## src/rtl/day_pkg.sv

```systemverilog
// Shared day codes, controller states and the modulo-7 day increment.
// Latency: n/a (definitions only).
// Backpressure: n/a.
package day_pkg;

  localparam logic [2:0] DAY_MON  = 3'd0;
  localparam logic [2:0] DAY_TUE  = 3'd1;
  localparam logic [2:0] DAY_WED  = 3'd2;
  localparam logic [2:0] DAY_THU  = 3'd3;
  localparam logic [2:0] DAY_FRI  = 3'd4;
  localparam logic [2:0] DAY_SAT  = 3'd5;
  localparam logic [2:0] DAY_SUN  = 3'd6;
  localparam logic [2:0] DAY_LAST = 3'd6;

  localparam int NUM_LETTERS = 4;

  typedef enum logic {
    ST_RUN = 1'b0,
    ST_SET = 1'b1
  } state_t;

  // Wraps SUN back to MON; an illegal code 7 also recovers to MON.
  function automatic logic [2:0] day_inc(input logic [2:0] d);
    return (d >= DAY_LAST) ? DAY_MON : d + 3'd1;
  endfunction

endpackage

```

## src/rtl/digit_scanner.sv

```systemverilog
// Scans the four letter positions and blanks all digits on the blink phase.
// Latency: letter_pos/digit_en change one clock after a counter wrap.
// Backpressure: none; free-running counters.
module digit_scanner
  import day_pkg::*;
#(
  parameter int SCAN_DIV  = 1000,
  parameter int BLINK_DIV = 250000
) (
  input  logic                   clk,
  input  logic                   rst_n,
  input  logic                   blink_en,
  input  logic                   clear,
  output logic [1:0]             letter_pos,
  output logic [NUM_LETTERS-1:0] digit_en
);

  localparam int SW = $clog2(SCAN_DIV);
  localparam int BW = $clog2(BLINK_DIV);
  localparam logic [SW-1:0] SCAN_MAX  = SW'(SCAN_DIV - 1);
  localparam logic [BW-1:0] BLINK_MAX = BW'(BLINK_DIV - 1);
  localparam logic [NUM_LETTERS-1:0] ONE_HOT0 = NUM_LETTERS'(1);

  logic [SW-1:0] scan_cnt;
  logic [BW-1:0] blink_cnt;
  logic          blink_phase;

  // Dwell counter; each wrap moves the scan to the next letter (mod 4).
  always_ff @(posedge clk or negedge rst_n) begin
    if (!rst_n) begin
      scan_cnt   <= '0;
      letter_pos <= 2'd0;
    end else if (scan_cnt == SCAN_MAX) begin
      scan_cnt   <= '0;
      letter_pos <= letter_pos + 2'd1;
    end else begin
      scan_cnt <= scan_cnt + SW'(1);
    end
  end

  // Blink half-period counter; clear wins so RUN always shows the display.
  always_ff @(posedge clk or negedge rst_n) begin
    if (!rst_n) begin
      blink_cnt   <= '0;
      blink_phase <= 1'b0;
    end else if (clear) begin
      blink_cnt   <= '0;
      blink_phase <= 1'b0;
    end else if (blink_en) begin
      if (blink_cnt == BLINK_MAX) begin
        blink_cnt   <= '0;
        blink_phase <= ~blink_phase;
      end else begin
        blink_cnt <= blink_cnt + BW'(1);
      end
    end
  end

  // Decoded straight from registers, so it moves with letter_pos and is never multi-hot.
  assign digit_en = blink_phase ? '0 : (ONE_HOT0 << letter_pos);

endmodule

```

## src/rtl/day_set_ctrl.sv

```systemverilog
// Day-of-week register with midnight advance and a button-driven set mode.
// Latency: every output changes one clock after its causing input edge.
// Backpressure: none; ticks seen in SET are remembered as one pending advance.
module day_set_ctrl
  import day_pkg::*;
#(
  parameter int SCAN_DIV  = 1000,
  parameter int BLINK_DIV = 250000
) (
  input  logic                   clk,
  input  logic                   rst_n,
  input  logic                   midnight_tick,
  input  logic                   btn_mode,
  input  logic                   btn_inc,
  output logic [2:0]             day,
  output logic [1:0]             letter_pos,
  output logic [NUM_LETTERS-1:0] digit_en,
  output logic                   set_mode
);

  state_t     state, state_n;
  logic [2:0] day_n;
  logic       pending, pending_n;
  logic       mode_q, inc_q;
  logic       mode_edge, inc_edge;

  assign mode_edge = btn_mode & ~mode_q;
  assign inc_edge  = btn_inc & ~inc_q;

  // Previous button levels for rising-edge detection.
  always_ff @(posedge clk or negedge rst_n) begin
    if (!rst_n) begin
      mode_q <= 1'b0;
      inc_q  <= 1'b0;
    end else begin
      mode_q <= btn_mode;
      inc_q  <= btn_inc;
    end
  end

  // State, day, pending flag and the registered set-mode indicator.
  always_ff @(posedge clk or negedge rst_n) begin
    if (!rst_n) begin
      state    <= ST_RUN;
      day      <= DAY_MON;
      pending  <= 1'b0;
      set_mode <= 1'b0;
    end else begin
      state    <= state_n;
      day      <= day_n;
      pending  <= pending_n;
      set_mode <= (state_n == ST_SET);
    end
  end

  // Next state; in SET an inc is applied before the exit's pending advance.
  always_comb begin
    state_n   = state;
    day_n     = day;
    pending_n = pending;
    case (state)
      ST_RUN: begin
        pending_n = 1'b0;
        if (midnight_tick) day_n = day_inc(day);
        if (mode_edge)     state_n = ST_SET;
      end
      ST_SET: begin
        if (inc_edge) day_n = day_inc(day);
        if (mode_edge) begin
          state_n   = ST_RUN;
          pending_n = 1'b0;
          if (pending || midnight_tick) day_n = day_inc(day_n);
        end else if (midnight_tick) begin
          pending_n = 1'b1;
        end
      end
      default: begin
        state_n   = ST_RUN;
        pending_n = 1'b0;
      end
    endcase
  end

  digit_scanner #(
    .SCAN_DIV  (SCAN_DIV),
    .BLINK_DIV (BLINK_DIV)
  ) u_scan (
    .clk        (clk),
    .rst_n      (rst_n),
    .blink_en   (state == ST_SET),
    .clear      (state_n == ST_RUN),
    .letter_pos (letter_pos),
    .digit_en   (digit_en)
  );

endmodule

```

## config.mk

```make
export PLATFORM = ihp-sg13g2
export DESIGN_NAME = day_set_ctrl
export DESIGN_NICKNAME = d
export VERILOG_FILES = /design/src/rtl/day_pkg.sv /design/src/rtl/digit_scanner.sv /design/src/rtl/day_set_ctrl.sv
export SDC_FILE = /design/constraint.sdc
export NUM_CORES = 1
export LEC_CHECK = 0
export BUFFER_PORTS_ARGS = -buffer_cell sg13g2_buf_1
export CAP_MARGIN = 30
export CORE_UTILIZATION = 59
export DETAILED_ROUTE_END_ITERATION = 16
export PLACE_DENSITY = 0.85
export SLEW_MARGIN = 20
export SYNTH_ARGS = -nofsm -noshare
export SYNTH_HDL_FRONTEND = slang
export SYNTH_HIERARCHICAL = 1
export SYNTH_SLANG_ARGS = --single-unit
```

## constraint.sdc

```tcl
create_clock -name clk -period 1.2 [get_ports clk]
set_input_delay 0.12 -clock clk [delete_from_list [all_inputs] [get_ports clk]]
set_output_delay 0.12 -clock clk [all_outputs]
set_load 0.02 [all_outputs]
```

## ihp-sg13g2_excerpts/config.mk

```make
# Excerpt of ihp-sg13g2/config.mk
# A value set with ?= is a default, which the design's own settings replace.
export DONT_USE_CELLS += \
sg13g2_lgcp_1 \
sg13g2_sighold \
sg13g2_slgcp_1 \
sg13g2_dfrbp_2
export IO_PLACER_V ?= Metal2
export IO_PLACER_H ?= Metal3
export MIN_ROUTING_LAYER    ?= Metal2
export MAX_ROUTING_LAYER    ?= Metal5
```

## ihp-sg13g2_excerpts/tech.lef

```lef
# Excerpt of ihp-sg13g2/lef/sg13g2_tech.lef
LAYER Metal2
  TYPE ROUTING ;
  DIRECTION VERTICAL ;
  PITCH 0.48 ;
  WIDTH 0.20 ;
END Metal2
LAYER Metal3
  TYPE ROUTING ;
  DIRECTION HORIZONTAL ;
  PITCH 0.42 ;
  WIDTH 0.20 ;
END Metal3
LAYER Metal4
  TYPE ROUTING ;
  DIRECTION VERTICAL ;
  PITCH 0.48 ;
  WIDTH 0.20 ;
END Metal4
LAYER Metal5
  TYPE ROUTING ;
  DIRECTION HORIZONTAL ;
  PITCH 0.42 ;
  WIDTH 0.20 ;
END Metal5
# Excerpt of ihp-sg13g2/lef/sg13g2_stdcell.lef
SITE CoreSite
  CLASS CORE ;
  SIZE 0.48 BY 3.78 ;
END CoreSite
```

## ihp-sg13g2_excerpts/setRC.tcl

```tcl
# Excerpt of ihp-sg13g2/setRC.tcl
# Resistance in kohm and capacitance in pF, per um of wire. Final timing uses extracted values instead.
set_layer_rc -layer Metal2 -resistance 2.53519E-03 -capacitance 1.69121E-04
set_layer_rc -layer Metal3 -resistance 1.54329E-03 -capacitance 1.82832E-04
set_layer_rc -layer Metal4 -resistance 6.31424E-04 -capacitance 1.66454E-04
set_layer_rc -layer Metal5 -resistance 6.84051E-04 -capacitance 8.57431E-05
set_wire_rc -signal -resistance 2.07259E-03 -capacitance 1.73072E-04
set_wire_rc -clock -resistance 2.48603E-03 -capacitance 1.44812E-04
```

## ihp-sg13g2_excerpts/cells.lib

```liberty
/* An excerpt, not the whole library; the values are those that the flow read. Cells: for some kinds
   of gate, the type with the most instances after synthesis of run 1. It also covers part of the
   worst setup path after synthesis of run 1. Delay tables are given for some arcs of that path, cut
   to the rows and columns near its slews and loads. Of an arc's conditions, only those that set its
   delay on the path are kept. The other tables are samples, cut to their first index points. Other
   cells, attributes and tables are omitted. */
/* ihp-sg13g2/lib/sg13g2_stdcell_typ_1p20V_25C.lib */
library (sg13g2_stdcell_typ_1p20V_25C) {
  delay_model : table_lookup;
  capacitive_load_unit (1,pf);
  leakage_power_unit : "1pW";
  time_unit : "1ns";
  voltage_unit : "1V";
  input_threshold_pct_fall : 50;
  input_threshold_pct_rise : 50;
  nom_temperature : 25;
  nom_voltage : 1.2;
  output_threshold_pct_fall : 50;
  output_threshold_pct_rise : 50;
  slew_lower_threshold_pct_fall : 20;
  slew_lower_threshold_pct_rise : 20;
  slew_upper_threshold_pct_fall : 80;
  slew_upper_threshold_pct_rise : 80;
  operating_conditions (sg13g2_stdcell_typ_1p20V_25C) {
    process : 1;
    temperature : 25;
    voltage : 1.2;
  }
  lu_table_template (TIMING_DELAY_7x7ds1) {
    variable_1 : input_net_transition;
    variable_2 : total_output_net_capacitance;
  }
  power_lut_template (passive_POWER_7x1ds1) {
    variable_1 : input_transition_time;
  }
  cell (sg13g2_buf_4) {
    area : 14.5152;
    pin (X) {
      direction : "output";
      function : "A";
      timing () {
        related_pin : "A";
        timing_sense : positive_unate;
        timing_type : combinational;
        cell_rise (TIMING_DELAY_7x7ds1) {
          index_1 ("0.0966, 0.174");
          index_2 ("0.001, 0.0936");
          values ( \
            "0.112562, 0.189354", \
            "0.142069, 0.221334" \
          );
        }
      }
    }
    pin (A) {
      direction : "input";
      capacitance : 0.00370215;
    }
  }
  cell (sg13g2_dfrbpq_1) {
    area : 48.9888;
    cell_leakage_power : 510.516;
    pin (Q) {
      direction : "output";
      function : "IQ";
      timing () {
        related_pin : "CLK";
        timing_sense : non_unate;
        timing_type : rising_edge;
        cell_rise (TIMING_DELAY_7x7ds1) {
          index_1 ("0.0186, 0.0966");
          index_2 ("0.0234, 0.039");
          values ( \
            "0.221556, 0.264872", \
            "0.259702, 0.303134" \
          );
        }
      }
    }
    pin (CLK) {
      direction : "input";
      capacitance : 0.00276968;
      internal_power () {
        rise_power (passive_POWER_7x1ds1) {
          index_1 ("0.0186, 0.0966");
          values ( \
            "0.0110468, 0.0106605" \
          );
        }
      }
    }
    pin (D) {
      direction : "input";
      capacitance : 0.00141962;
    }
    pin (RESET_B) {
      direction : "input";
      capacitance : 0.00508666;
    }
    ff (IQ,IQN) {
      clear : "RESET_B'";
      clocked_on : "CLK";
      next_state : "D";
    }
  }
  cell (sg13g2_inv_1) {
    area : 5.4432;
    pin (Y) {
      direction : "output";
      function : "!(A)";
      timing () {
        related_pin : "A";
        timing_sense : negative_unate;
        timing_type : combinational;
        cell_rise (TIMING_DELAY_7x7ds1) {
          index_1 ("0.0186, 0.0966, 0.174");
          index_2 ("0.001, 0.0234, 0.039");
          values ( \
            "0.0205647, 0.0848969, 0.128137", \
            "0.0398334, 0.127379, 0.172342", \
            "0.0494593, 0.16103, 0.211237" \
          );
        }
      }
    }
    pin (A) {
      direction : "input";
      capacitance : 0.00286745;
    }
  }
  cell (sg13g2_nand2_1) {
    area : 7.2576;
    cell_leakage_power : 81.2456;
    pin (Y) {
      direction : "output";
      function : "!(A*B)";
    }
    pin (A) {
      direction : "input";
      capacitance : 0.00288593;
    }
    pin (B) {
      direction : "input";
      capacitance : 0.00297812;
    }
  }
  cell (sg13g2_nand3_1) {
    area : 9.072;
    pin (Y) {
      direction : "output";
      function : "!(A*B*C)";
      timing () {
        related_pin : "C";
        timing_sense : negative_unate;
        timing_type : combinational;
        cell_fall (TIMING_DELAY_7x7ds1) {
          index_1 ("0.0966, 0.174");
          index_2 ("0.001, 0.0234, 0.039");
          values ( \
            "0.0828929, 0.223763, 0.317191", \
            "0.099889, 0.250183, 0.344842" \
          );
        }
      }
    }
    pin (A) {
      direction : "input";
      capacitance : 0.00287977;
    }
    pin (B) {
      direction : "input";
      capacitance : 0.00300949;
    }
    pin (C) {
      direction : "input";
      capacitance : 0.00297917;
    }
  }
  cell (sg13g2_nor2_1) {
    area : 7.2576;
    cell_leakage_power : 82.9235;
    pin (Y) {
      direction : "output";
      function : "!(A+B)";
      timing () {
        related_pin : "A";
        timing_sense : negative_unate;
        timing_type : combinational;
        cell_fall (TIMING_DELAY_7x7ds1) {
          index_1 ("0.0186, 0.0966, 0.174");
          index_2 ("0.001, 0.0234");
          values ( \
            "0.025147, 0.0766595", \
            "0.0514367, 0.123247", \
            "0.0665129, 0.158645" \
          );
        }
      }
    }
    pin (A) {
      direction : "input";
      capacitance : 0.00304068;
    }
    pin (B) {
      direction : "input";
      capacitance : 0.00291906;
    }
  }
  cell (sg13g2_xor2_1) {
    area : 14.5152;
    pin (X) {
      direction : "output";
      function : "(A^B)";
      timing () {
        related_pin : "B";
        timing_sense : positive_unate;
        timing_type : combinational;
        when : "!A";
        cell_fall (TIMING_DELAY_7x7ds1) {
          index_1 ("0.0186, 0.0966, 0.174");
          index_2 ("0.001, 0.0234, 0.039");
          values ( \
            "0.0809645, 0.141876, 0.177067", \
            "0.112178, 0.174534, 0.210026", \
            "0.133433, 0.197358, 0.233275" \
          );
        }
      }
    }
    pin (A) {
      direction : "input";
      capacitance : 0.00574527;
    }
    pin (B) {
      direction : "input";
      capacitance : 0.00513561;
    }
  }
}
```

Yosys cells after proc, flatten, opt, wreduce, memory -nomap -nowiden --
Cells that the tools add are included.
Storage, ports and cells: register bits after elaboration 38, latch bits 0, memory bits (writable) 0, bits in read-only memories 0, input port bits 5, output and inout bits 10, word-level logic and storage cells 53, memories 0
Operators by class: $add $sub $neg 5, multiply operators 0, div/mod/pow operators 0, $lt $le $gt $ge 2, equality and inequality tests 6, shift-type cells 1, multiplexer cells 22, bitwise operators 6, reductions and logical operators 2
Operator list (count):
- 2-to-1 mux 18 bit | 3
- 2-to-1 mux 3 bit | 7
- adder 18 x 1 -> 18 bit (second input constant) | 1
- == test 18 bit (second input constant) | 1
- adder 10 x 1 -> 10 bit (second input constant) | 1
- == test 10 bit (second input constant) | 1
- 2-to-1 mux 10 bit | 1
- 2-to-1 mux 1 bit | 7
- adder 3 x 1 -> 3 bit (second input constant) | 2
- >= comparator 3 bit (second input constant) | 2
- case mux 3 bit (2 select lines) | 1
- 2-to-1 mux 4 bit | 1
- inequality test 2 bit (second input constant) | 2
- NOT 1 bit | 4
- case mux 1 bit (2 select lines) | 2
- << shifter 1 x 2 -> 4 bit (first input constant) | 1
- inequality test 3 x 2 -> 1 bit (second input constant) | 1
- adder 2 x 1 -> 2 bit (second input constant) | 1
- bitwise AND 1 bit | 2
- inequality test 2 x 1 -> 1 bit (second input constant) | 1
- AND reduction 2 bit | 1
- logical OR 1 bit | 1

Depth between registers and ports, before layout --
Gate-level depths: netlist of run 1.
depth after elaboration 9, depth in mapped cells 8, mapped depth without buffers 8

Modules after synthesis --
The synthesis of run 1 kept the hierarchy.
By module, submodules not included:
- digit_scanner | times used 1, cells each 155, area an instance 2774.2 µm², seq. area each 1518.7 µm²
- day_set_ctrl | times used 1, cells each 49, area an instance 774.7 µm², seq. area each 342.9 µm²

Least setup slack after synthesis of run 1 --
OpenSTA, ideal clock, no wires.
path type reg2reg, from reg state, to reg u_scan.blink_cnt[15], setup time 121 ps, data arrival time 1005 ps, data required time 1079 ps, slack 74 ps, cell stages (with the launch flop) 9, path buffers 1, period minus slack after synthesis 1126 ps, path through dfrbpq_1 > buf_4 > xnor2_1 > inv_1 > nor2_1 > nor3_2 > nand3_1 > xor2_1 > nor2_2
On the way: longest elaborated chain between the ends 3, elaborated cells between the ends (all ways) 4, classes of those cells eq/ne (1); mux (2); bitwise (1)
Ends and longest elaborated chain:
- start, declared | line day_set_ctrl.sv:21 | state_t state, state_n;
- start signal, assigned | line day_set_ctrl.sv:49 | state <= state_n;
- NOT 1 bit
- case mux 1 bit (2 select lines) * | line day_set_ctrl.sv:61 | case (state)
- named net state_n | line day_set_ctrl.sv:21
- inequality test 2 bit (no source line) or 2-to-1 mux 18 bit (tied branches)
- end signal, assigned | line digit_scanner.sv:54 | blink_cnt <= blink_cnt + BW'(1);
- end, declared | line digit_scanner.sv:25 | logic [BW-1:0] blink_cnt;
Mark *: on every way through the listed nets, which the timed path passes. The rest lies on a longest branch. A chain may end at the register's enable or synchronous reset.

Worst setup path after layout of run 1 --
from reg u_scan.blink_cnt[1], to reg u_scan.blink_cnt[17]
On the way: longest elaborated chain between the ends 4, elaborated cells between the ends (all ways) 5, classes of those cells add/sub (1); eq/ne (1); mux (3)
Ends and longest elaborated chain:
- adder 18 x 1 -> 18 bit or == test 18 bit (tied branches) | line digit_scanner.sv:54, digit_scanner.sv:50
- 2-to-1 mux 18 bit * | line digit_scanner.sv:50 | if (blink_cnt == BLINK_MAX) begin
- 2-to-1 mux 18 bit * | line digit_scanner.sv:49 | end else if (blink_en) begin
- 2-to-1 mux 18 bit * | line digit_scanner.sv:46 | end else if (clear) begin
Every way passes the cells marked *; elsewhere a longest branch is shown, timed or not. The select of a mux whose other input is x is not followed.

Use of the excerpt's cells after synthesis of run 1 --
Cells by type:
- dfrbpq_1 | count 38, area 1861.6 µm²
- nor2_1 | count 31, area 225.0 µm²
- nand2_1 | count 22, area 159.7 µm²
- xor2_1 | count 17, area 246.8 µm²
- nand3_1 | count 14, area 127.0 µm²
- inv_1 | count 6, area 32.7 µm²
- buf_4 | count 1, area 14.5 µm²
- types not in the excerpt (25) | count 75, area 881.8 µm²
- total | count 204, area 3548.9 µm²

Worst setup path after synthesis of run 1, arc by arc --
OpenSTA, ideal clock, no wires.
Launch: path type reg2reg, clock arrival at the launching flip-flop 0.0000 ns
Arcs:
- dfrbpq_1 | pins CLK->Q, edges rise->rise, slew at the input 0.0000 ns, load 0.0265 pF, cell delay 0.2211 ns
- buf_4 | pins A->X, edges rise->rise, slew at the input 0.1156 ns, load 0.0360 pF, cell delay 0.1491 ns
- xnor2_1 | pins A->Y, edges rise->fall, slew at the input 0.0556 ns, load 0.0042 pF, cell delay 0.0764 ns
- inv_1 | pins A->Y, edges fall->rise, slew at the input 0.0486 ns, load 0.0191 pF, cell delay 0.0872 ns
- nor2_1 | pins A->Y, edges rise->fall, slew at the input 0.0881 ns, load 0.0082 pF, cell delay 0.0711 ns
- nor3_2 | pins C->Y, edges fall->rise, slew at the input 0.0489 ns, load 0.0144 pF, cell delay 0.1166 ns
- nand3_1 | pins C->Y, edges rise->fall, slew at the input 0.1409 ns, load 0.0050 pF, cell delay 0.1191 ns
- xor2_1 | pins B->X, edges fall->fall, slew at the input 0.0857 ns, load 0.0055 pF, cell delay 0.1202 ns
- nor2_2 | pins B->Y, edges fall->rise, slew at the input 0.0632 ns, load 0.0014 pF, cell delay 0.0442 ns
End of the path: data arrival time 1.0050 ns, data required time 1.0788 ns, slack 0.0738 ns

==> reports/summary.txt, run 1 <==
Run status: completed
Critical path fanouts, max: 5
WL final: 5.580 mm
Cell count after synthesis: 204
Crit path kind: flip-flop to flip-flop
CP arrival: 1.23 ns
Cell area after layout: 0.003946 mm2
PortBufs: 14
Overflow after GRT: 0
CTS tree: built
Total setup buffers inserted after CTS: 0
Reg clk slew, reported paths: 0.04 ns
CP Buf/Inv Count: 1
CTS Buffer Depth: 2
Number of diodes: 0
Power Total: 3.035 mW
DR iter-0 viols: 100
Router iterations before antenna repair: 4
Hold Path Stages: 3
CTS buffer count: 9
Die height: 112.6 um
P_leak: 132.2 nW
Worst Path Required: 1.29 ns
CP delay by family, top: simple AND/OR/NAND/NOR gates
RSZ-0062 raised after global routing: true
Worst Clk Skew: 0.003593 ns
Final worst slack: 0.05859 ns
#FFs+latches synth: 38
Dpl ws: 0.09211 ns
Primary FF master, synth: dfrbpq_1
Post-synth cell types: 32
Seq/Total Area, Yosys: 52.45%
Most frequent cells after synthesis: dfrbpq_1 (38), nor2_1 (31), nand2_1 (22), xor2_1 (17), nand3_1 (14)
Routed len/inst: 22.68 um
Root buffer cell: buf_4
Final-stage net count: 251
Layout Area Growth over Synthesis: 11.20%
Die ar.: 0.01267 mm2
Vias post-DR: 1,507
Tapcells: 0
Area after DPL: 0.003752 mm2
Routed Antenna Nets: 0
Number of global-route vias before repair: 1,543
Syn. warnings: 4
WP depth: 6
Tot GR Track Use: 6.569%
Core ar.: 0.005842 mm2
Number of clock sinks: 38
Max Slew Vio Count: 0
# rows: 20
Fin. Hold Viols: 0
Share of Yosys cell area claimed by the top area cell type: 52.45%
Most common cell in the netlist: dfrbpq_1
Power Density: 769.0 mW/mm2
Mapped Avg Cell Area: 17.40 um2
Remaining DRCs: 0
Biggest area consumer among synthesized cells: dfrbpq_1
Hpwl dp: 4.045 mm
Fraction of layout cells with a size suffix above 1: 7.724%
Startpoint Class: flip-flop
Largest cells by area after synthesis: dfrbpq_1 (52%), xor2_1 (7.0%), nor2_1 (6.3%)
Reg2Reg Depth: 6
Die width: 112.6 um
Initial Utilization: 60.75%
Initial antenna violation count: 0
Tmin final: 1.141 ns
Slowest cell on the critical path: dfrbpq_1
Final worst-path cycle share: 95.12%
CP max stage delay: 0.23 ns
H-tree depth: 3
Hold Path Class: primary input to flip-flop
Routability congestion estimate: 0.4678
FILL cells: 301
Final setup fails: 0
Critical path, cell by cell: nand4_1 > buf_1 > nor2_2 > nand3b_1 > or3_1 > o21ai_1
Vias per cell: 6.126
Top-level I/O count: 15
Slew headroom: 90.30%
Max-fanout violation count: 0
Post-Syn Nets: 209
CP Capture Type: flip-flop
Clock latency on the worst-skew pair: 0.22 ns
Peak supply drop: 6.006 mV
Max-Cap Viols: 0
Largest net degree at the start of global routing: 9
Fmax: 876.1 MHz
First-pass GRT wire length: 9.100 mm
Worst-Margin Slew: 0.2433 ns
Cell area after synthesis: 0.003549 mm2
-- cell type report --
type                            instances  area, um2  share of cell area, %
Sequential cell                        38       1862                  47.17
Multi-Input combinational cell        156       1637                  41.47
Timing Repair Buffer                   35      274.0                  6.943
Clock buffer                            9      130.6                  3.310
Inverter                                6      32.66                 0.8276
Clock inverter                          2      10.89                 0.2759
-- where the power goes --
| group | internal (mW) | switching, mW | total [mW] |
|---|---|---|---|
| combinational | 0.223 | 0.304 | 0.527 |
| clock | 0.279 | 0.273 | 0.552 |
| sequential | 1.85 | 0.102 | 1.96 |
-- layout by cell type (no fill, tap or decap), types with 3 or more instances in the layout --
master / count
dfrbpq_1: 38
buf_1: 32
nor2_1: 31
nand2_1: 22
xor2_1: 17
nand3_1: 14
xnor2_1: 12
buf_4: 9
inv_1: 8
o21ai_1: 7
nand4_1: 6
nor3_1: 6
a21oi_1: 5
nor2b_1: 4
nor2_2: 3
or3_1: 3
and3_1: 3
and4_1: 3
nor3_2: 3
-- metrics by stage --
stage          util [%]   TNS, ns  hold slack (ns)  instances
5_1_grt           67.55  -0.02201           0.1557        246
4_1_cts           67.21         0           0.1284        246
3_5_place_dp      64.22         0           0.2198        233
2_1_floorplan         -         0           0.1522        204
3_3_place_gp      64.22         0           0.2177        233
6_report          67.55         0           0.1496        246
-- flip-flops by register name, indices dropped and copies added, names as in the netlist --
signal              flops
u_scan/blink_cnt       18
mode_q                  1
state                   1
day                     3
pending                 1
inc_q                   1
u_scan/scan_cnt        10
u_scan/blink_phase      1
u_scan/letter_pos       2
-- per-layer routing --
layer   GRT usage, %  up-vias  routed length (um)  part of all wire [%]
Metal2         17.61      679                3239                    58
Metal4        0.2674        0                 113                   2.0
Metal5             0        -                   0                     0
Metal1             -      809                   -                     -
Metal3         9.448       19                2226                    40
-- cells by family (layout without fill, tap and decap cells) --
kind of cell / after synthesis / after routing / synth area share (%)
mux: 2 / 2 / 1.585
simple gates: 111 / 111 / 28.32
buf+inv: 10 / 52 / 1.994
flops: 38 / 38 / 52.45
compound gates: 14 / 14 / 3.782
xor+xnor: 29 / 29 / 11.86
-- worst reg2reg max path, stage by stage, from the launching register on --
cell      delay, ns
dfrbpq_1       0.23
nand4_1        0.13
buf_1          0.16
nor2_2         0.14
nand3b_1       0.15
or3_1          0.16
o21ai_1        0.04
-- what timing repair did --
| item | 4_1_cts | 5_1_grt |
|---|---|---|
| hold buffers | 2 | 0 |
| endpoints found under the setup margin | 0 | 8 |
| hold endpoints to repair | 2 | 0 |
| resized for setup | 0 | 3 |
-- final timing paths --
path                                           from                   end  slack, ns
worst max-delay path            u_scan/blink_cnt[1]  u_scan/blink_cnt[17]       0.06
max in group asynchronous                     rst_n    u_scan/scan_cnt[7]       0.72
min in group asynchronous                     rst_n  u_scan/blink_cnt[10]       0.16
worst min-delay path                       btn_mode                 state       0.15
worst max register to register  u_scan/blink_cnt[1]  u_scan/blink_cnt[17]       0.06
worst min register to register   u_scan/scan_cnt[2]    u_scan/scan_cnt[2]       0.28
No activity file was read; power rests on OpenSTA's default activity.
==> run 2: changes to the inputs <==
--- a/config.mk
+++ b/config.mk
@@ -5,11 +5,11 @@
 export SDC_FILE = /design/constraint.sdc
 export NUM_CORES = 1
 export LEC_CHECK = 0
-export BUFFER_PORTS_ARGS = -buffer_cell sg13g2_buf_1
 export CAP_MARGIN = 30
-export CORE_UTILIZATION = 59
+export CORE_UTILIZATION = 61
 export DETAILED_ROUTE_END_ITERATION = 16
-export PLACE_DENSITY = 0.85
+export DONT_BUFFER_PORTS = 1
+export PLACE_DENSITY = 0.84
 export SLEW_MARGIN = 20
 export SYNTH_ARGS = -nofsm -noshare
 export SYNTH_HDL_FRONTEND = slang
==> constraint.sdc (replaced) <==
create_clock -name clk -period 1.2 [get_ports clk]
set_input_delay 0.06 -clock clk [delete_from_list [all_inputs] [get_ports clk]]
set_output_delay 0.06 -clock clk [all_outputs]
set_load 0.02 [all_outputs]
==> reports/summary.txt, run 2 (synthesis gave the netlist of run 1 again) <==
DR WL Metal3: 2.219 mm (-0.31%)
Routed len/inst: 22.49 um (-0.85%)
Logic pwr share: 16.3% (-1.1 points)
Layout Area Growth over Synthesis: 8.282%
Tot GR Track Use: 6.252% (-0.32 points)
Area after DPL: 0.003583 mm2 (-4.5%)
CP Capture Type: flip-flop
Critical path fanouts, max: 5 (unchanged)
Initial Utilization: 65.16% (+4.4 points)
Vias per cell: 6.559 (+7.1%)
Most frequent CP cell: a21oi_1
# rows: 19 (-5.0%)
Run status: complete, but fails checks
Reg clk slew, reported paths: 0.04 ns (about the same)
Final setup fails: 0 (unchanged)
Cell area after layout: 0.003843 mm2 (-2.6%)
Tmin final: 1.113 ns (-0.02828 ns)
Multi-input gate area: 0.001618 mm2 (-1.1%)
Final-stage net count: 234 (-6.8%)
Slowest cell on the critical path: nor3_1
Switch share: 22.55% (+0.17 points)
CP max stage delay: 0.26 ns (+0.03 ns)
Hold Path Stages: 3 (unchanged)
Top reg by flops: u_scan/blink_cnt
WL final: 5.150 mm (-7.7%)
Core Util, Final: 70.55% (+3.0 points)
RSZ-0062 raised after global routing: false
Number of global-route vias before repair: 1,434 (-7.1%)
Fin. Hold Viols: 0 (unchanged)
Critical path, cell by cell: nand3_1 > nor3_1 > and4_1 > a21oi_1 > a21oi_1
Hold Slack: 0.02182 ns (-0.1278 ns)
Initial antenna violation count: 0 (unchanged)
Die height: 111.3 um (-1.1%)
Failing checks: fanout limit
Number of flip-flops under the largest register name: 18 (unchanged)
Remaining DRCs: 0 (unchanged)
Power Total: 3.022 mW (-0.41%)
Clock latency on the worst-skew pair: 0.22 ns (about the same)
Number of clock sinks: 38 (unchanged)
Routability congestion estimate: 0.4838 (+3.4%)
Most common cell after layout, fill and taps aside: dfrbpq_1
Reg2Reg Depth: 5 (-1)
Post-route setup TNS: 0 ns (unchanged)
Number of diodes: 0 (unchanged)
Dpl cells: 210 (-9.9%)
Final non-filler cell total: 229 (-6.9%)
Peak supply drop: 8.917 mV (+48%)
Dpl ws: 0.07527 ns (-0.01684 ns)
Routed Antenna Nets: 0 (unchanged)
Slew headroom: 86.71% (-3.6 points)
Hpwl dp: 3.715 mm (-8.1%)
H-tree depth: 3 (unchanged)
Final worst slack: 0.08687 ns (+0.02828 ns)
CTS buffer count: 9 (unchanged)
Reg power frac: 65.7% (+1.3 points)
Clk pwr share: 18.0% (-0.2 points)
CTS tree: built
Routed wl Metal4: 343 um (+200%)
Worst Path Required: 1.30 ns (about the same)
Startpoint Class: flip-flop
PortBufs: 0 (-14)
Max Slew Vio Count: 0 (unchanged)
Root buffer cell: buf_4
Max-fanout violation count: 1 (+1)
Worst-Margin Slew: 0.3334 ns (+0.09006 ns)
Most frequent cells in the layout: dfrbpq_1 (38), nor2_1 (31), nand2_1 (22), xor2_1 (17), buf_1 (15)
First-pass GRT wire length: 8.524 mm (-6.3%)
Hold Path Class: primary input to flip-flop
Overflow after GRT: 0 (unchanged)
Fmax: 898.4 MHz (+2.5%)
Vias post-DR: 1,502 (-0.33%)
CTS Buffer Depth: 2 (unchanged)
DR iter-0 viols: 85 (-15%)
Fraction of layout cells with a size suffix above 1: 7.860% (+0.14 points)
Final worst-path cycle share: 92.76% (-2.4 points)
Worst Clk Skew: 0.004281 ns (+0.0006874 ns)
Die width: 111.3 um (-1.1%)
Top-level I/O count: 15 (unchanged)
P_leak: 120.3 nW (-9.0%)
Internal power: 2.341 mW (-0.63%)
Metal2 WL: 2.588 mm (-20%)
Crit path kind: flip-flop to flip-flop
Regs by FF count: u_scan/blink_cnt (18), u_scan/scan_cnt (10), day (3)
Switching power: 0.6814 mW (+0.37%)
Largest net degree at the start of global routing: 39 (+30)
Core ar.: 0.005447 mm2 (-6.8%)
Power Density: 786.5 mW/mm2 (+2.3%)
FILL cells: 246 (-18%)
Max-Cap Viols: 0 (unchanged)
Tapcells: 0 (unchanged)
Router iterations before antenna repair: 4 (unchanged)
Register area: 0.001862 mm2 (unchanged)
CP arrival: 1.21 ns (-0.02 ns)
Die ar.: 0.01238 mm2 (-2.3%)
## run 2: cell type report
type	instances	share of cell area, %
flip-flops and latches	38	48.44
multi-input cells	156	42.12
repair buffers	18	4.863
clock buffers	9	3.399
inverters	6	0.8971
clock inverters	2	0.2833
## run 2: routing by layer
| layer | up-vias | global-route usage, % | share of wire [%] |
|---|---|---|---|
| Metal1 | 775 | - | - |
| Metal2 | 661 | 16.80 | 50 |
| Metal3 | 66 | 8.942 | 43 |
| Metal4 | 0 | 0.3112 | 6.7 |
| Metal5 | - | 0 | 0 |
## run 2: final timing paths
kind,start,endpoint,slack [ns]
max reg2reg,u_scan/blink_cnt[7],u_scan/blink_cnt[16],0.09
max,u_scan/blink_cnt[7],u_scan/blink_cnt[16],0.09
min reg2reg,u_scan/scan_cnt[2],u_scan/scan_cnt[2],0.28
min,midnight_tick,day[0],0.02
min in group asynchronous,rst_n,day[0],0.05
max in group asynchronous,rst_n,u_scan/blink_cnt[12],1.12
## run 2: timing repair
item	CTS	global route
hold buffers	2	1
endpoints found under the setup margin	0	6
setup buffers	0	5
hold endpoints to repair	41	38
gates resized for setup	0	2
## run 2: worst max-delay path: cells and delay by family (launching register included)
family	cells	cell delay, ns
AOI/OAI and AO/OA	2	0.14
DFF	1	0.24
and+or+nand+nor	3	0.61
## run 2: power groups by stage
stage          clock network (mW)  logic [mW]  registers (mW)
2_1_floorplan                   0       0.352            1.98
3_3_place_gp                    0       0.423            2.00
3_5_place_dp                    0       0.459            2.01
4_1_cts                     0.557       0.465            1.99
5_1_grt                     0.618       0.552            2.00
6_report                    0.544       0.493            1.99
==> run 3: changes to the inputs <==
--- a/config.mk
+++ b/config.mk
@@ -6,12 +6,11 @@
 export NUM_CORES = 1
 export LEC_CHECK = 0
 export CAP_MARGIN = 30
-export CORE_UTILIZATION = 61
+export CORE_UTILIZATION = 62
 export DETAILED_ROUTE_END_ITERATION = 16
 export DONT_BUFFER_PORTS = 1
-export PLACE_DENSITY = 0.84
+export PLACE_DENSITY = 0.85
 export SLEW_MARGIN = 20
 export SYNTH_ARGS = -nofsm -noshare
 export SYNTH_HDL_FRONTEND = slang
-export SYNTH_HIERARCHICAL = 1
 export SYNTH_SLANG_ARGS = --single-unit
==> reports/summary.txt, run 3 <==
Run status: complete, but fails checks
Failing checks: fanout limit
Syn. warnings: 1 (-3)
Final setup fails: 0 (unchanged)
Die ar.: 0.01272 mm2 (+2.8%)
Routed len/inst: 20.77 um (-7.6%)
# rows: 20 (+1)
Number of flip-flops under the largest register name: 18 (unchanged)
Core ar.: 0.005842 mm2 (+7.3%)
Fmax: 892.8 MHz (-0.62%)
Overflow after GRT: 0 (unchanged)
Post-route setup TNS: 0 ns (unchanged)
Mapped Avg Cell Area: 16.90 um2 (-2.8%)
CTS buffer count: 9 (unchanged)
Power Density: 671.5 mW/mm2 (-15%)
Hold Path Class: primary input to flip-flop
CP max stage delay: 0.24 ns (-0.02 ns)
Most common cell after layout, fill and taps aside: dfrbpq_1
CP Capture Type: flip-flop
Reg clk slew, reported paths: 0.04 ns (about the same)
Share of Yosys cell area claimed by the top area cell type: 49.61% (-2.8 points)
Vias post-DR: 1,571 (+4.6%)
Multi-input gate area: 0.001760 mm2 (+8.7%)
Reg2Reg Depth: 5 (unchanged)
Critical path fanouts, max: 6 (+1)
Clock latency on the worst-skew pair: 0.22 ns (about the same)
Top reg by flops: u_scan.blink_cnt
Seq/Total Area, Yosys: 49.61% (-2.8 points)
Register area: 0.001863 mm2 (about the same)
Cell count after synthesis: 222 (+8.8%)
Final worst slack: 0.07994 ns (-0.006926 ns)
Biggest area consumer among synthesized cells: dfrbpq_1
Post-Syn Nets: 227 (+8.6%)
Top-level I/O count: 15 (unchanged)
Tapcells: 0 (unchanged)
Final worst-path cycle share: 93.34% (+0.58 points)
Max-fanout violation count: 1 (unchanged)
Worst Path Required: 1.31 ns (about the same)
Initial Utilization: 64.22% (-0.93 points)
Slew headroom: 87.07% (+0.37 points)
Max Slew Vio Count: 0 (unchanged)
Most frequent cells in the layout: dfrbpq_1 (37), nor2_1 (20), o21ai_1 (19), buf_1 (18), nand2_1 (17)
Crit path kind: flip-flop to flip-flop
CTS Buffer Depth: 2 (unchanged)
RSZ-0062 raised after global routing: false
Startpoint Class: flip-flop
Hold Path Stages: 2 (-1)
Most frequent cells after synthesis: dfrbpq_1 (38), nor2_1 (20), o21ai_1 (19), nand2_1 (17), xor2_1 (14)
Largest cells by area after synthesis: dfrbpq_1 (50%), xor2_1 (5.4%), o21ai_1 (4.6%)
Dpl ws: 0.04139 ns (-0.03387 ns)
Routability congestion estimate: 0.4593 (-5.1%)
Slowest cell on the critical path: dfrbpq_1
Critical path, cell by cell: and3_1 > nand4_1 > nor4_2 > xor2_1 > and2_1
#FFs+latches synth: 38 (unchanged)
Die height: 112.8 um (+1.4%)
FILL cells: 275 (+12%)
Most common cell in the netlist: dfrbpq_1
P_leak: 127.1 nW (+5.7%)
Number of diodes: 0 (unchanged)
Hold Slack: 0.01870 ns (-0.003124 ns)
Initial antenna violation count: 0 (unchanged)
DR WL Metal3: 2.492 mm (+12%)
CTS tree: built
Root buffer cell: buf_4
Fraction of layout cells with a size suffix above 1: 8.765% (+0.90 points)
PortBufs: 0 (unchanged)
Tmin final: 1.120 ns (+0.006926 ns)
Vias per cell: 6.259 (-4.6%)
WL final: 5.214 mm (+1.2%)
Final-stage net count: 256 (+9.4%)
Die width: 112.8 um (+1.4%)
Layout Area Growth over Synthesis: 9.091%
Fin. Hold Viols: 0 (unchanged)
Peak supply drop: 4.550 mV (-49%)
Hpwl dp: 3.759 mm (+1.2%)
CP arrival: 1.23 ns (+0.02 ns)
Routed wl Metal4: 78 um (-77%)
Tot GR Track Use: 6.274% (+0.022 points)
Primary FF master, synth: dfrbpq_1
H-tree depth: 3 (unchanged)
DR iter-0 viols: 55 (-35%)
Worst-Margin Slew: 0.3242 ns (-0.009176 ns)
Worst Clk Skew: 0.006106 ns (+0.001826 ns)
Number of clock sinks: 38 (unchanged)
Regs by FF count: u_scan.blink_cnt (18), u_scan.scan_cnt (10), day (3)
Number of global-route vias before repair: 1,606 (+12%)
Routed Antenna Nets: 0 (unchanged)
Max-Cap Viols: 0 (unchanged)
Router iterations before antenna repair: 4 (unchanged)
Metal2 WL: 2.644 mm (+2.2%)
Remaining DRCs: 0 (unchanged)
Cell area after synthesis: 0.003752 mm2 (+5.7%)
Largest net degree at the start of global routing: 39 (unchanged)
First-pass GRT wire length: 8.920 mm (+4.6%)
Post-synth cell types: 32 (unchanged)
run 3: cell count changes after synthesis, moves of 3 or more:
cell     previous run  this run
and2_1              2        13
inv_1               6        12
nand2_1            22        17
nand3_1            14        10
nand4_1             6        11
nor2_1             31        20
nor4_2              1         5
o21ai_1             7        19
xor2_1             17        14
run 3: final timing paths:
kind,end,start,slack [ns]
max in group asynchronous,u_scan.blink_cnt[17],rst_n,1.12
hold / removal,pending,midnight_tick,0.02
min in group asynchronous,u_scan.blink_cnt[5],rst_n,0.04
setup reg to reg,u_scan.blink_cnt[17],u_scan.blink_cnt[9],0.08
hold reg to reg,u_scan.scan_cnt[4],u_scan.scan_cnt[4],0.29
setup / recovery,u_scan.blink_cnt[17],u_scan.blink_cnt[9],0.08
run 3: critical path, delay by kind of cell (launching register included):
kind / cells / cell delay [ns]
xor+xnor: 1 / 0.13
flops: 1 / 0.24
simple gates: 4 / 0.63
run 3: layer usage:
layer | part of all wire [%] | GRT usage [%]
Metal2 | 51 | 15.47
Metal3 | 48 | 10.24
Metal4 | 1.5 | 0
Metal5 | 0 | 0
run 3: final cells by class:
class,count,share of cell area (%)
timing repair buffer,25,6.427
sequential,38,45.52
clock inverter,2,0.2660
inverter,12,1.596
clock buffer,9,3.191
multi-input combinational,165,43.00
run 3: metrics by stage:
stage	cells	instance area (um2)	utilization, %	power (mW)
global placement	232	3808	65.19	2.169
detailed placement	232	3808	65.19	2.179
global route	251	4093	70.06	2.866
floorplan	222	3752	-	2.105
CTS	247	4013	68.70	2.748
finish	251	4093	70.06	2.749
run 3: what timing repair did:
| action | CTS | global route |
|---|---|---|
| hold buffers | 3 | 1 |
| setup endpoints to repair | 1 | 5 |
| endpoints found under the hold margin | 41 | 38 |
| pin swaps | 1 | 3 |
| gates cloned | 0 | 0 |
| resized for setup | 0 | 2 |
| setup buffers | 1 | 3 |
run 3: cell families after synthesis:
logic type             Yosys count  synth area share [%]
AND/OR/NAND/NOR                110                 28.34
flip-flops                      38                 49.61
XOR/XNOR                        24                 9.285
multiplexers                     2                 1.499
buffers and inverters           19                 3.772
AO/OA/AOI/OAI                   29                 7.493
run 3: power breakdown:
group,internal [mW],switching [mW],total [mW]
logic,0.144,0.162,0.307
registers,1.79,0.0909,1.89
clock network,0.279,0.277,0.557
total,2.22,0.530,2.75
